[src/rtl/irq_pkg.sv]
// irq_pkg: shared state encoding and configuration register map for the interrupt sequencer.
package irq_pkg;
    typedef enum logic [1:0] {IDLE, ALERT, SERVICE} state_t;
    localparam logic [1:0] EN    = 2'd0;
    localparam logic [1:0] VBASE = 2'd1;
    localparam logic [1:0] PEND  = 2'd2;
    localparam logic [1:0] EPC   = 2'd3;
    localparam int GIE_BIT = 31;
endpackage

[src/rtl/irq_prio_enc.sv]
// irq_prio_enc: lowest-index-first priority encoder returning the winning index and a valid flag.
module irq_prio_enc #(
    parameter int N = 4,
    parameter int W = 2
) (
    input  logic [N-1:0] i_req,
    output logic [W-1:0] o_idx,
    output logic         o_valid
);
    always_comb begin
        o_idx = '0;
        for (int i = N - 1; i >= 0; i--)
            if (i_req[i]) o_idx = W'(i);
    end
    assign o_valid = |i_req;
endmodule

[src/rtl/irq_sequencer.sv]
// irq_sequencer: latches edge-triggered IRQs, arbitrates by priority, raises alert to the next-PC logic
// and tracks the handler window between int_taken and rti.
module irq_sequencer
    import irq_pkg::*;
#(
    parameter int          NUM_IRQ    = 4,
    parameter logic [31:0] VEC_BASE   = 32'h0000_0100,
    parameter logic [31:0] VEC_STRIDE = 32'h0000_0010,
    localparam int         IW         = (NUM_IRQ > 1) ? $clog2(NUM_IRQ) : 1
) (
    input  logic               clk,
    input  logic               rst_n,
    input  logic [NUM_IRQ-1:0] irq_in,
    input  logic [31:0]        pc_in,
    input  logic               int_taken,
    input  logic               rti,
    input  logic               cfg_we,
    input  logic [1:0]         cfg_addr,
    input  logic [31:0]        cfg_wdata,
    output logic [31:0]        cfg_rdata,
    output logic               alert,
    output logic               interrupt_mask,
    output logic [31:0]        int_vector,
    output logic [31:0]        epc,
    output logic [IW-1:0]      int_id
);
    state_t             r_state, w_next;
    logic [NUM_IRQ-1:0] r_irq_q, r_irq_prev, r_pending, r_enable;
    logic               r_gie, r_bad_taken, r_bad_rti;
    logic [31:0]        r_vec_base, r_epc, w_en_word;
    logic [IW-1:0]      r_int_id, w_win;
    logic [NUM_IRQ-1:0] w_set, w_clr, w_eligible;
    logic               w_win_valid, w_take, w_wr_en, w_wr_vb, w_wr_pend;

    irq_prio_enc #(.N(NUM_IRQ), .W(IW)) u_prio (
        .i_req   (w_eligible),
        .o_idx   (w_win),
        .o_valid (w_win_valid)
    );

    assign w_set      = r_irq_q & ~r_irq_prev;
    assign w_eligible = r_pending & r_enable & {NUM_IRQ{r_gie}};
    assign w_take     = int_taken && r_state == ALERT;
    assign w_wr_en    = cfg_we && cfg_addr == EN;
    assign w_wr_vb    = cfg_we && cfg_addr == VBASE;
    assign w_wr_pend  = cfg_we && cfg_addr == PEND;
    // A new edge in the same cycle as a clear keeps the bit set.
    assign w_clr      = (w_wr_pend ? cfg_wdata[NUM_IRQ-1:0] : '0)
                      | (w_take ? NUM_IRQ'(1) << r_int_id : '0);

    always_comb begin
        w_next = r_state;
        case (r_state)
            IDLE:    if (w_win_valid) w_next = ALERT;
            ALERT:   if (int_taken) w_next = SERVICE;
            SERVICE: if (rti) w_next = IDLE;
            default: w_next = IDLE;
        endcase
    end

    always_ff @(posedge clk or negedge rst_n) begin
        if (!rst_n) begin
            r_state     <= IDLE;
            r_irq_q     <= '0;
            r_irq_prev  <= '0;
            r_pending   <= '0;
            r_enable    <= '0;
            r_gie       <= 1'b0;
            r_vec_base  <= VEC_BASE;
            r_epc       <= '0;
            r_int_id    <= '0;
            r_bad_taken <= 1'b0;
            r_bad_rti   <= 1'b0;
        end else begin
            r_state    <= w_next;
            r_irq_q    <= irq_in;
            r_irq_prev <= r_irq_q;
            r_pending  <= (r_pending & ~w_clr) | w_set;
            if (w_wr_en) begin
                r_enable <= cfg_wdata[NUM_IRQ-1:0];
                r_gie    <= cfg_wdata[GIE_BIT];
            end
            if (w_wr_vb) r_vec_base <= {cfg_wdata[31:2], 2'b00};
            if (r_state == IDLE && w_win_valid) r_int_id <= w_win;
            if (w_take) r_epc <= pc_in;
            r_bad_taken <= r_bad_taken | (int_taken && r_state != ALERT);
            r_bad_rti   <= r_bad_rti | (rti && r_state != SERVICE);
        end
    end

    always_comb begin
        w_en_word                  = '0;
        w_en_word[NUM_IRQ-1:0]     = r_enable;
        w_en_word[GIE_BIT]         = r_gie;
    end

    assign cfg_rdata      = cfg_addr == EN    ? w_en_word
                          : cfg_addr == VBASE ? r_vec_base
                          : cfg_addr == PEND  ? 32'(r_pending)
                          : r_epc;
    assign alert          = r_state == ALERT;
    assign interrupt_mask = r_state == SERVICE;
    assign int_vector     = r_vec_base + 32'(r_int_id) * VEC_STRIDE;
    assign epc            = r_epc;
    assign int_id         = r_int_id;

    a_bad_taken_sticky: assert property (@(posedge clk) disable iff (!rst_n) r_bad_taken |=> r_bad_taken);
    a_bad_rti_sticky:   assert property (@(posedge clk) disable iff (!rst_n) r_bad_rti |=> r_bad_rti);
    a_alert_mask_excl:  assert property (@(posedge clk) disable iff (!rst_n) !(alert && interrupt_mask));
endmodule

[config.mk]
export PLATFORM = ihp-sg13g2
export DESIGN_NAME = irq_sequencer
export DESIGN_NICKNAME = d
export VERILOG_FILES = /design/src/rtl/irq_pkg.sv /design/src/rtl/irq_prio_enc.sv /design/src/rtl/irq_sequencer.sv
export SDC_FILE = /design/constraint.sdc
export NUM_CORES = 1
export LEC_CHECK = 0
export BUFFER_PORTS_ARGS = -buffer_cell sg13g2_buf_2
export CAP_MARGIN = 20
export CORE_ASPECT_RATIO = 0.9
export CORE_MARGIN = 20
export CORE_UTILIZATION = 50
export DETAILED_ROUTE_END_ITERATION = 10
export PLACE_DENSITY = 0.76
export SYNTH_ARGS = -nofsm -noshare
export SYNTH_HDL_FRONTEND = slang
export SYNTH_SLANG_ARGS = --single-unit
[constraint.sdc]
create_clock -name clk -period 1.1 [get_ports clk]
set_input_delay 0.055 -clock clk [delete_from_list [all_inputs] [get_ports clk]]
set_output_delay 0.055 -clock clk [all_outputs]
set_load 0.01 [all_outputs]
==> summary.txt, run 1 <==
Outcome
  • Status: finished, violations left
  • Violated checks: fanout limit, setup timing

Critical path
  • Worst EP required: 1.04 ns
  • Worst r2r src: r_state[0]$_DFFE_PN0P_
  • Startpoint types: flip-flop
  • Reg2Reg Depth: 5
  • R2R setup slack: 0.11 ns
  • Critical Path AT: 1.41 ns
  • Reg2reg end: epc[14]$_DFFE_PN0P_
  • Setup crit end: int_vector[22]
  • Critical Path Source: r_vec_base[19]$_DFFE_PN0P_
  • Crit path capture type: output pin
  • Critical path fanouts, max: 2
  • Critical path type: flip-flop to output pin

Clocking
  • CTS tree: built
  • Clock Latency Late Sink: 0.33 ns
  • CTS root buf: buf_4
  • Cts bufs inserted: 17
  • H-tree Lvls: 4
  • Worst-case clock buffer depth: 2
  • Sink Count: 83
  • Clock transition at the registers of the reported paths: 0.04 ns

Synthesis
  • Post-synthesis register bit count: 83
  • Mapped Area: 8090 um^2
  • Synthesized area per cell: 20.18 um^2
  • YS warnings: 1
  • Synth Instances: 401
  • Post-synth cell types: 32
  • Main synth FF type: dfrbpq_1
  • Post-synthesis sequential area ratio: 0.5026

Worst hold path
  • Hold WC Path Type: input port to flip-flop
  • Hold wc startpoint: cfg_addr[0]

Routing
  • WL per Instance: 28.89 um
  • Detailed-route DRC error count: 0
  • Vias/cell: 5.628
  • Pre-Repair DR Iteration Count: 4
  • WL final: 21,440 um
  • DR vias: 4,176
  • Final ANT Viol Nets: 0
  • Iteration-0 DRC Markers: 270

Power and ir drop
  • Total power: 0.01145 W
  • Comb power frac: 0.324
  • Switching share of power: 0.2565
  • Pwr dens: 957.1 nW/um^2
  • Peak VDD IR: 20,730 uV
  • Clock Power Share: 0.170
  • Sequential power share: 0.506
  • Switching power: 0.002937 W
  • Leakage: 350.5 nW
  • Pint: 0.008515 W

Finish
  • Commonest non-fill, non-tap cell in the layout: buf_2
  • Antenna diodes: 0
  • Ratio of cells with drive above 1 in the final layout: 0.3383
  • Commonest non-fill, non-tap cells in the layout: buf_2 (189), mux2_1 (87), dfrbpq_1 (78)
  • Final instance area: 11,970 um^2
  • Fillers: 622
  • Layout area overhead: 47.90%
  • Seq. cell area: 4075 um^2
  • Area of the multi-input gates: 3616 um^2
  • Nets: 806

GRT
  • First-pass GRT wire length: 32,340 um
  • Total track usage: 0.1021
  • Largest net degree at the start of global routing: 17
  • Vias in the first global route: 4,381
  • Initial antenna violation count: 0
  • Total global routing overflow: 0

Job
  • MaxCap Viol Count: 0

STA
  • Final max-slew violation count: 0
  • Slew of the pin with the lowest slew margin: 0.2352 ns
  • Clock skew: 0.003973 ns
  • Fmax achieved: 0.6831 GHz
  • Final period utilization: 1.331
  • Relative slew slack: 0.9062
  • Tmin final: 1.464 ns
  • Final worst slack: -0.3639 ns
  • Max-fanout violation count: 1
  • Endpoints failing hold: 0
  • Final setup fails: 26
  • RSZ-0062 raised after global routing: yes

Place
  • Placed cell area: 9947 um^2
  • Port buffer count: 172
  • Global placer's final weighted congestion: 0.5610
  • Pre-CTS setup slack: -0.06752 ns
  • HPWL Detailed: 16,030 um

Floorplanning
  • Die W: 174.1 um
  • Rows: 31
  • CORE AREA: 15,690 um^2
  • Die ar.: 27,970 um^2
  • Tap cells: 0
  • Die Y: 160.7 um
  • Initial Util: 0.5156
  • Ports: 175
[power by group through the flow]
| stage | logic [W] | clock network (W) | registers (W) |
|---|---|---|---|
| after CTS | 0.00362 | 0.00197 | 0.00578 |
| after floorplan | 0.00178 | 0 | 0.00583 |
| after global placement | 0.00327 | 0 | 0.00576 |
| after global routing | 0.00399 | 0.00209 | 0.00588 |
| after detailed placement | 0.00331 | 0 | 0.00581 |
| final | 0.00371 | 0.00195 | 0.00579 |
[final cells by class]
cell class                      instances  area share
Clock buffer                           17     0.03275
Clock inverter                         13    0.005914
Inverter                               12    0.005459
Multi-Input combinational cell        266      0.3022
Sequential cell                        83      0.3406
Tie cell                                2    0.001213
Timing Repair Buffer                  349      0.3119
[metrics by stage]
stage | TNS [ns] | util | std cells | hold slack [ns]
6_report | -6.483 | 0.7625 | 742 | 0.08932
4_1_cts | -6.463 | 0.7571 | 739 | 0.07014
3_5_place_dp | -0.1523 | 0.6338 | 625 | 0.1471
3_3_place_gp | -0.01783 | 0.6338 | 625 | 0.1458
5_1_grt | -8.854 | 0.7625 | 742 | 0.1134
2_1_floorplan | 0 | - | 402 | 0.08723
[cell families (layout without fill, tap and decap cells)]
group / Yosys count / after routing / synth area share
buf+inv: 51 / 391 / 0.06437
compound gates: 32 / 32 / 0.03855
other cells: 1 / 2 / 0.0008971
mux: 89 / 89 / 0.2045
xor+xnor: 29 / 29 / 0.05203
flops: 83 / 83 / 0.5026
simple gates: 116 / 116 / 0.1370
[critical path: stages, from the launching register on]
cell,delay (ns)
dfrbpq_1,0.19
nand4_1,0.20
buf_1,0.13
nor4_2,0.17
nand4_1,0.16
xnor2_1,0.13
buf_2,0.10
[metal layers]
metal,global-route usage,vias up,routed length (um)
Metal5,0,-,42
Metal4,0.002107,6,694
Metal3,0.1450,121,8526
Metal2,0.2781,1921,12180
Metal1,-,2128,-
[worst min path at each step]
| stage | cells after the start | slack (ns) | to |
|---|---|---|---|
| 6_report | 4 | 0.09 | r_vec_base[3]$_DFFE_PN0P_ |
| 3_5_place_dp | 1 | 0.15 | r_irq_q[3]$_DFF_PN0_ |
| 3_3_place_gp | 1 | 0.15 | r_irq_q[3]$_DFF_PN0_ |
| 5_1_grt | 4 | 0.11 | r_vec_base[3]$_DFFE_PN0P_ |
| 2_1_floorplan | 0 | 0.09 | r_irq_q[0]$_DFF_PN0_ |
| 4_1_cts | 4 | 0.07 | r_vec_base[2]$_DFFE_PN0P_ |
[registers in the layout, indices dropped and copies added, names as in the netlist]
register and flops:
r_pending 4, r_state 2, epc 32, r_vec_base 30, r_gie 1, int_id 2
r_irq_prev 4, r_irq_q 4, r_enable 4
[synth_stat cells, drive strengths merged (2+ instances only)]
cell type	count	area [um^2]
nand2	25	181.4
nand3	10	90.72
inv	12	65.32
o21ai	21	190.5
nor4	11	152.4
xnor2	15	217.7
nand4	12	130.6
mux4	2	76.20
mux2	87	1579
and2	31	281.2
and4	3	43.55
dfrbpq	83	4066
a22oi	5	54.24
nor2	6	47.17
nor3	5	45.36
a21oi	3	27.22
a21o	2	25.40
buf	39	455.4
xor2	14	203.2
nand3b	3	38.10
nand2b	5	45.36
nor2b	3	30.84
[what timing repair did]
| action | in CTS | in global routing |
|---|---|---|
| setup endpoints to repair | 27 | 36 |
| hold buffers | 72 | 0 |
| setup buffers | 13 | 11 |
| endpoints found under the hold margin | 76 | 0 |
| resized for setup | 34 | 18 |
| pin swaps | 33 | 23 |
(Power assumes the default switching activity.)
==> run 2: changes to the inputs <==
--- a/config.mk
+++ b/config.mk
@@ -14,4 +14,6 @@
 export PLACE_DENSITY = 0.76
 export SYNTH_ARGS = -nofsm -noshare
 export SYNTH_HDL_FRONTEND = slang
+export SYNTH_HIERARCHICAL = 1
 export SYNTH_SLANG_ARGS = --single-unit
+export TNS_END_PERCENT = 50
==> run 2 against run 1 <==
  * Highest routed layer unchanged
  * Synthesized area rose by 0.34%
  * Routed wire length barely moved
  * Critical path depth rose by 2
  * Critical path type unchanged
  * Total power fell by 2.0%
  * Design area fell by 1.6%
  * Non-clock buffer count fell by 24
  * Hold slack got worse by 0.017 ns
  * Register-to-register slack got worse by 0.04 ns
  * The flow still finishes with violations (fanout limit, setup timing)
==> summary.txt, run 2 <==
Outcome
  • Status: finished, violations left
  • Violated checks: fanout limit, setup timing

Job
  • MaxCap Viol Count: 0

Floorplanning
  • Tap cells: 0
  • Die ar.: 28,040 um^2
  • Initial Util: 0.5173
  • Ports: 175
  • CORE AREA: 15,690 um^2
  • Rows: 31
  • Die W: 174.3 um
  • Die Y: 160.9 um

Routing
  • Detailed-route DRC error count: 0
  • WL final: 21,430 um
  • Pre-Repair DR Iteration Count: 4
  • DR vias: 4,095
  • WL per Instance: 29.68 um
  • Iteration-0 DRC Markers: 219
  • Metal3 wire length: 9418 um
  • Metal4 routed WL: 395 um
  • Metal2 WL: 11,610 um
  • Final ANT Viol Nets: 0
  • Vias/cell: 5.672

Critical path
  • Kind of cell adding the most delay to the critical path: buffers and inverters
  • Worst EP required: 1.04 ns
  • CP max stage cell: dfrbpq_1
  • Crit path cell chain: and4_1, nand4_1, buf_4, buf_1, buf_8, nor3_2, xnor2_1, buf_2
  • Reg2Reg Depth: 6
  • Critical Path Source: r_vec_base[13]$_DFFE_PN0P_
  • Worst r2r src: r_gie$_DFFE_PN0P_
  • Critical path type: flip-flop to output pin
  • Crit path largest cell delay: 0.18 ns
  • Critical path fanouts, max: 6
  • Critical Path AT: 1.45 ns
  • Crit path capture type: output pin
  • Buffer and inverter count on the worst path: 4
  • Startpoint types: flip-flop
  • Crit. path cell count: 8

Place
  • Pre-CTS setup slack: -0.07164 ns
  • Dpl cells: 616
  • Global placer's final weighted congestion: 0.5879
  • Port buffer count: 172
  • HPWL Detailed: 15,860 um

Synthesis
  • Synthesized area per cell: 20.19 um^2
  • YS warnings: 4
  • Post-synthesis sequential area ratio: 0.5009
  • Main synth FF type: dfrbpq_1
  • Post-synth top area share: 0.5009
  • Post-synthesis register bit count: 83
  • Mapped Area: 8118 um^2
  • Cell type with the largest total area after synthesis: dfrbpq_1
  • Post-synth top cells: dfrbpq_1 (83), mux2_1 (83), and2_1 (27)
  • Post-synth cell types: 34
  • Synth Instances: 402
  • Top post-synthesis cells by area: dfrbpq_1 (50%), mux2_1 (19%), xor2_1 (3.4%), and2_1 (3.0%), o21ai_1 (2.5%)

Clocking
  • CTS tree: built
  • Sink Count: 83
  • H-tree Lvls: 4
  • CTS root buf: buf_4
  • Worst-case clock buffer depth: 2
  • Cts bufs inserted: 17
  • Clock Latency Late Sink: 0.33 ns
  • Clock transition at the registers of the reported paths: 0.04 ns

Worst hold path
  • Hold Crit Depth: 4
  • Hold wc startpoint: cfg_we
  • Hold WC Path Type: input port to flip-flop

Finish
  • Ratio of cells with drive above 1 in the final layout: 0.3546
  • Layout area overhead: 44.99%
  • Fillers: 639
  • Non-Filler Instances: 722
  • Commonest non-fill, non-tap cell in the layout: buf_2
  • Commonest non-fill, non-tap cells in the layout: buf_2 (194), mux2_1 (83), dfrbpq_1 (82)
  • Max reg flops: 32
  • Nets: 786
  • Antenna diodes: 0

STA
  • Slew of the pin with the lowest slew margin: 0.2760 ns
  • Min Hold Slack: 0.07191 ns
  • Clock skew: 0.005257 ns
  • Relative slew slack: 0.8899
  • Final max-slew violation count: 0
  • RSZ-0062 raised after global routing: yes
  • Fmax achieved: 0.6651 GHz
  • Max-fanout violation count: 1
  • Final setup fails: 25
  • Final period utilization: 1.367
  • Setup TNS: -6.925 ns
  • Endpoints failing hold: 0
  • Final worst slack: -0.4036 ns
  • Tmin final: 1.504 ns

GRT
  • First-pass GRT wire length: 31,700 um
  • Total track usage: 0.1010
  • Vias in the first global route: 4,322
  • Initial antenna violation count: 0
  • Largest net degree at the start of global routing: 17
  • Total global routing overflow: 0

Power and ir drop
  • Peak VDD IR: 9917 uV
  • Leakage: 356.0 nW
  • Pwr dens: 953.8 nW/um^2
-- run 2: cell types whose count changed in the layout (fill, tap and decap cells not counted), sizes merged, moves of 4 or more --
cell,change
buf,-23
nand4,-8
and3,+7
nor3,+7
inv,+5
xnor2,-5
xor2,+5
and2,-4
-- run 2: power by group --
group,switching (W),internal [W]
logic,0.00156,0.00191
registers,0.000484,0.00529
clock network,0.000845,0.00113
-- run 2: worst paths after layout --
kind | end | slack (ns)
max | int_vector[16] | -0.40
min | r_vec_base[2]$_DFFE_PN0P_ | 0.07
max reg2reg | int_id[1]$_DFFE_PN0P_ | 0.07
min reg2reg | r_irq_prev[1]$_DFF_PN0_ | 0.21
max in group asynchronous | r_vec_base[24]$_DFFE_PN0P_ | 0.35
min in group asynchronous | epc[22]$_DFFE_PN0P_ | 0.36
-- run 2: layer usage --
metal   track usage  vias to the layer above  share of wire
Metal1            -                     2074              -
Metal2       0.2567                     1937           0.54
Metal3       0.1586                       82           0.44
Metal4    0.0008104                        2          0.018
Metal5            0                        -        0.00014
-- run 2: worst reg2reg max path: cells and delay by family (launching register included) --
family	cells	stage delay, ns
flops	1	0.24
simple gates	5	0.60
compound gates	1	0.06
-- run 2: metrics by stage --
step           cell area [um^2]  power (W)    util
2_1_floorplan              8125   0.007522       -
3_3_place_gp               9948   0.008904  0.6339
3_5_place_dp               9948   0.009003  0.6339
4_1_cts                   11680    0.01119  0.7445
5_1_grt                   11770    0.01172  0.7500
6_report                  11770    0.01123  0.7500
-- run 2: cell families after synthesis --
| kind of cell | synth area share |
|---|---|
| buffers and inverters | 0.06214 |
| multiplexers | 0.1998 |
| XOR/XNOR | 0.05186 |
| other | 0.0008941 |
| AND/OR/NAND/NOR | 0.1480 |
| flip-flops | 0.5009 |
| AO/OA/AOI/OAI | 0.03642 |
-- run 2: cell type report --
| class | instances | area [um^2] | share of cell area |
|---|---|---|---|
| Clock buffer | 17 | 391.9 | 0.03330 |
| Clock inverter | 13 | 70.76 | 0.006012 |
| Inverter | 17 | 97.98 | 0.008324 |
| Multi-Input combinational cell | 265 | 3640 | 0.3092 |
| Sequential cell | 83 | 4068 | 0.3456 |
| Tie cell | 2 | 14.52 | 0.001233 |
| Timing Repair Buffer | 325 | 3487 | 0.2963 |
-- run 2: timing repair --
| item | 4_1_cts | 5_1_grt |
|---|---|---|
| setup buffers | 2 | 3 |
| pin swaps | 13 | 7 |
| endpoints found under the hold margin | 76 | 0 |
| endpoints found under the setup margin | 27 | 35 |
| hold buffers | 71 | 0 |
| gates resized for setup | 14 | 18 |
==> run 3: changes to the inputs <==
--- a/config.mk
+++ b/config.mk
@@ -9,9 +9,10 @@
 export CAP_MARGIN = 20
 export CORE_ASPECT_RATIO = 0.9
 export CORE_MARGIN = 20
-export CORE_UTILIZATION = 50
+export CORE_UTILIZATION = 46
+export CTS_CLUSTER_SIZE = 5
 export DETAILED_ROUTE_END_ITERATION = 10
-export PLACE_DENSITY = 0.76
+export PLACE_DENSITY = 0.74
 export SYNTH_ARGS = -nofsm -noshare
 export SYNTH_HDL_FRONTEND = slang
 export SYNTH_HIERARCHICAL = 1
==> constraint.sdc (replaced) <==
create_clock -name clk -period 1.2 [get_ports clk]
set_input_delay 0.06 -clock clk [delete_from_list [all_inputs] [get_ports clk]]
set_output_delay 0.06 -clock clk [all_outputs]
set_load 0.01 [all_outputs]
==> run 3 against run 2 <==
  * The flow still finishes with violations (fanout limit, setup timing)
  * Global-route usage fell by 0.42 points
  * Setup slack improved by 0.14 ns
  * Combinational power fell by 6.9%
  * Largest cell class unchanged
  * Critical path depth fell by 1
  * Count of clock-buffer cells in the layout did not move
  * Utilization fell by 2.7 points
  * Register-to-register slack improved by 0.10 ns
  * Critical path type unchanged
  * Die area rose by 6.6%
==> summary.txt, run 3 (synthesized netlist as in run 2, its figures left out) <==
Finish
  • Final instance area: 12,220 um^2
  • Fillers: 710
  • Commonest non-fill, non-tap cell in the layout: buf_2
  • Seq. cell area: 4077 um^2
  • Nets: 784
  • Final core utilization: 0.7233
  • Area of the multi-input gates: 3654 um^2
  • Ratio of cells with drive above 1 in the final layout: 0.3542
  • Layout area overhead: 50.54%
  • Max reg flops: 32
  • Antenna diodes: 0
  • Commonest non-fill, non-tap cells in the layout: buf_2 (189), mux2_1 (83), dfrbpq_1 (77)

STA
  • Endpoints failing hold: 0
  • RSZ-0062 raised after global routing: yes
  • Slew of the pin with the lowest slew margin: 0.2707 ns
  • Min Hold Slack: 0.1110 ns
  • Final period utilization: 1.218
  • Fmax achieved: 0.6839 GHz
  • Clock skew: 0.002841 ns
  • Final worst slack: -0.2621 ns
  • Tmin final: 1.462 ns
  • Relative slew slack: 0.8920
  • Max-fanout violation count: 1
  • Final setup fails: 22
  • Final max-slew violation count: 0

Critical path
  • Startpoint types: flip-flop
  • Crit path capture type: output pin
  • Buffer and inverter count on the worst path: 3
  • Kind of cell adding the most delay to the critical path: simple AND/OR/NAND/NOR gates
  • Crit. path cell count: 7
  • Critical path fanouts, max: 5
  • R2R setup slack: 0.17 ns
  • Worst r2r src: r_gie$_DFFE_PN0P_
  • Most frequent CP cell: buf_4
  • Reg2reg end: int_id[1]$_DFFE_PN0P_
  • Crit path largest cell delay: 0.18 ns
  • Crit path cell chain: and4_1, nand4_1, buf_4, buf_4, nor4_2, xor2_1, buf_2
  • Critical path type: flip-flop to output pin
  • Worst EP required: 1.14 ns
  • Reg2Reg Depth: 6
  • CP max stage cell: dfrbpq_2
  • Critical Path AT: 1.40 ns

Floorplanning
  • Die W: 180.0 um
  • CORE AREA: 16,900 um^2
  • Rows: 32
  • Tap cells: 0
  • Initial Util: 0.4805
  • Ports: 175
  • Die Y: 166.0 um
  • Die ar.: 29,890 um^2

Worst hold path
  • Worst Hold End: r_enable[3]$_DFFE_PN0P_
  • Hold WC Path Type: input port to flip-flop
  • Hold wc startpoint: cfg_we
  • Hold Crit Depth: 4

Routing
  • Iteration-0 DRC Markers: 203
  • Final ANT Viol Nets: 0
  • WL per Instance: 30.56 um
  • WL final: 22,010 um
  • Detailed-route DRC error count: 0
  • DR vias: 4,080
  • Vias/cell: 5.667
  • Pre-Repair DR Iteration Count: 4

Place
  • Port buffer count: 172
  • Pre-CTS setup slack: 0.01554 ns
  • HPWL Detailed: 15,930 um
  • Placed cell area: 9823 um^2
  • Global placer's final weighted congestion: 0.6073

Power and ir drop
  • Pint: 0.008695 W
  • Clock Power Share: 0.257
  • Comb power frac: 0.281
  • Sequential power share: 0.463
  • Peak VDD IR: 10,480 uV
  • Switching power: 0.002832 W
  • Pwr dens: 943.3 nW/um^2
  • Leakage: 414.9 nW
  • Switching share of power: 0.2457

Clocking
  • Cts bufs inserted: 17
  • CTS tree: built
  • Worst-case clock buffer depth: 2
  • Clock Latency Late Sink: 0.29 ns
  • CTS root buf: buf_8
  • H-tree Lvls: 4
  • Sink Count: 83
  • Clock transition at the registers of the reported paths: 0.03 ns

GRT
  • Total track usage: 0.09681
  • Vias in the first global route: 4,359
  • First-pass GRT wire length: 32,490 um
  • Total global routing overflow: 0
  • Initial antenna violation count: 0
  • Largest net degree at the start of global routing: 17

Outcome
  • Status: finished, violations left
  • Violated checks: fanout limit, setup timing

Job
  • MaxCap Viol Count: 0
[run 3: cell count changes in the layout (fill, tap and decap cells not counted), moves of 2 or more]
cell	delta
nor4_1	-3
buf_8	-16
dfrbpq_2	+5
inv_2	-3
nor3_1	+2
buf_2	-5
nor4_2	+3
dfrbpq_1	-5
nor3_2	-2
buf_16	+19
inv_1	+3
[run 3: cell type report]
type | instances | share of cell area
repair buffers | 323 | 0.2915
tie cells | 2 | 0.001188
inverters | 17 | 0.007572
clock buffers | 17 | 0.06132
flip-flops and latches | 83 | 0.3336
clock inverters | 13 | 0.005791
multi-input cells | 265 | 0.2990
[run 3: metal layers]
metal	up-vias	routed length [um]	GRT usage
Metal4	0	725	0.0007476
Metal2	1900	11720	0.2484
Metal1	2082	-	-
Metal3	98	9564	0.1500
Metal5	-	0	0
[run 3: worst register-to-register path, delay by kind of cell (launching register included)]
| kind | cells | stage delay, ns |
|---|---|---|
| compound gates | 1 | 0.06 |
| flops | 1 | 0.23 |
| simple gates | 5 | 0.60 |
[run 3: timing repair]
action	in CTS	in global routing
hold buffers	71	0
cloned	0	0
endpoints found under the hold margin	76	0
setup buffers	11	5
pin swaps	12	13
endpoints found under the setup margin	25	25
gates resized for setup	29	9
[run 3: worst max path at each step]
stage / endpoint / start / slack, ns
after floorplan: int_vector[23] / int_id[0]$_DFFE_PN0P_ / 0.20
after global placement: int_vector[11] / int_id[0]$_DFFE_PN0P_ / 0.05
after detailed placement: int_vector[11] / int_id[0]$_DFFE_PN0P_ / 0.02
after CTS: int_vector[29] / r_vec_base[12]$_DFFE_PN0P_ / -0.24
after global routing: int_vector[18] / r_vec_base[13]$_DFFE_PN0P_ / -0.37
final: int_vector[18] / r_vec_base[12]$_DFFE_PN0P_ / -0.26
[run 3: metrics by stage]
stage	setup TNS [ns]	std cells	total power (W)
final	-4.118	720	0.01153
after global routing	-6.390	720	0.01198
after CTS	-3.982	715	0.01152
after detailed placement	0	603	0.008219
after global placement	0	603	0.008133
after floorplan	0	403	0.006896
[run 3: power by group through the flow]
stage          logic (W)  clock network, W  registers, W
2_1_floorplan    0.00157                 0       0.00533
3_5_place_dp     0.00287                 0       0.00535
4_1_cts          0.00320           0.00300       0.00532
5_1_grt          0.00346           0.00310       0.00542
6_report         0.00323           0.00296       0.00533
3_3_place_gp     0.00283                 0       0.00530
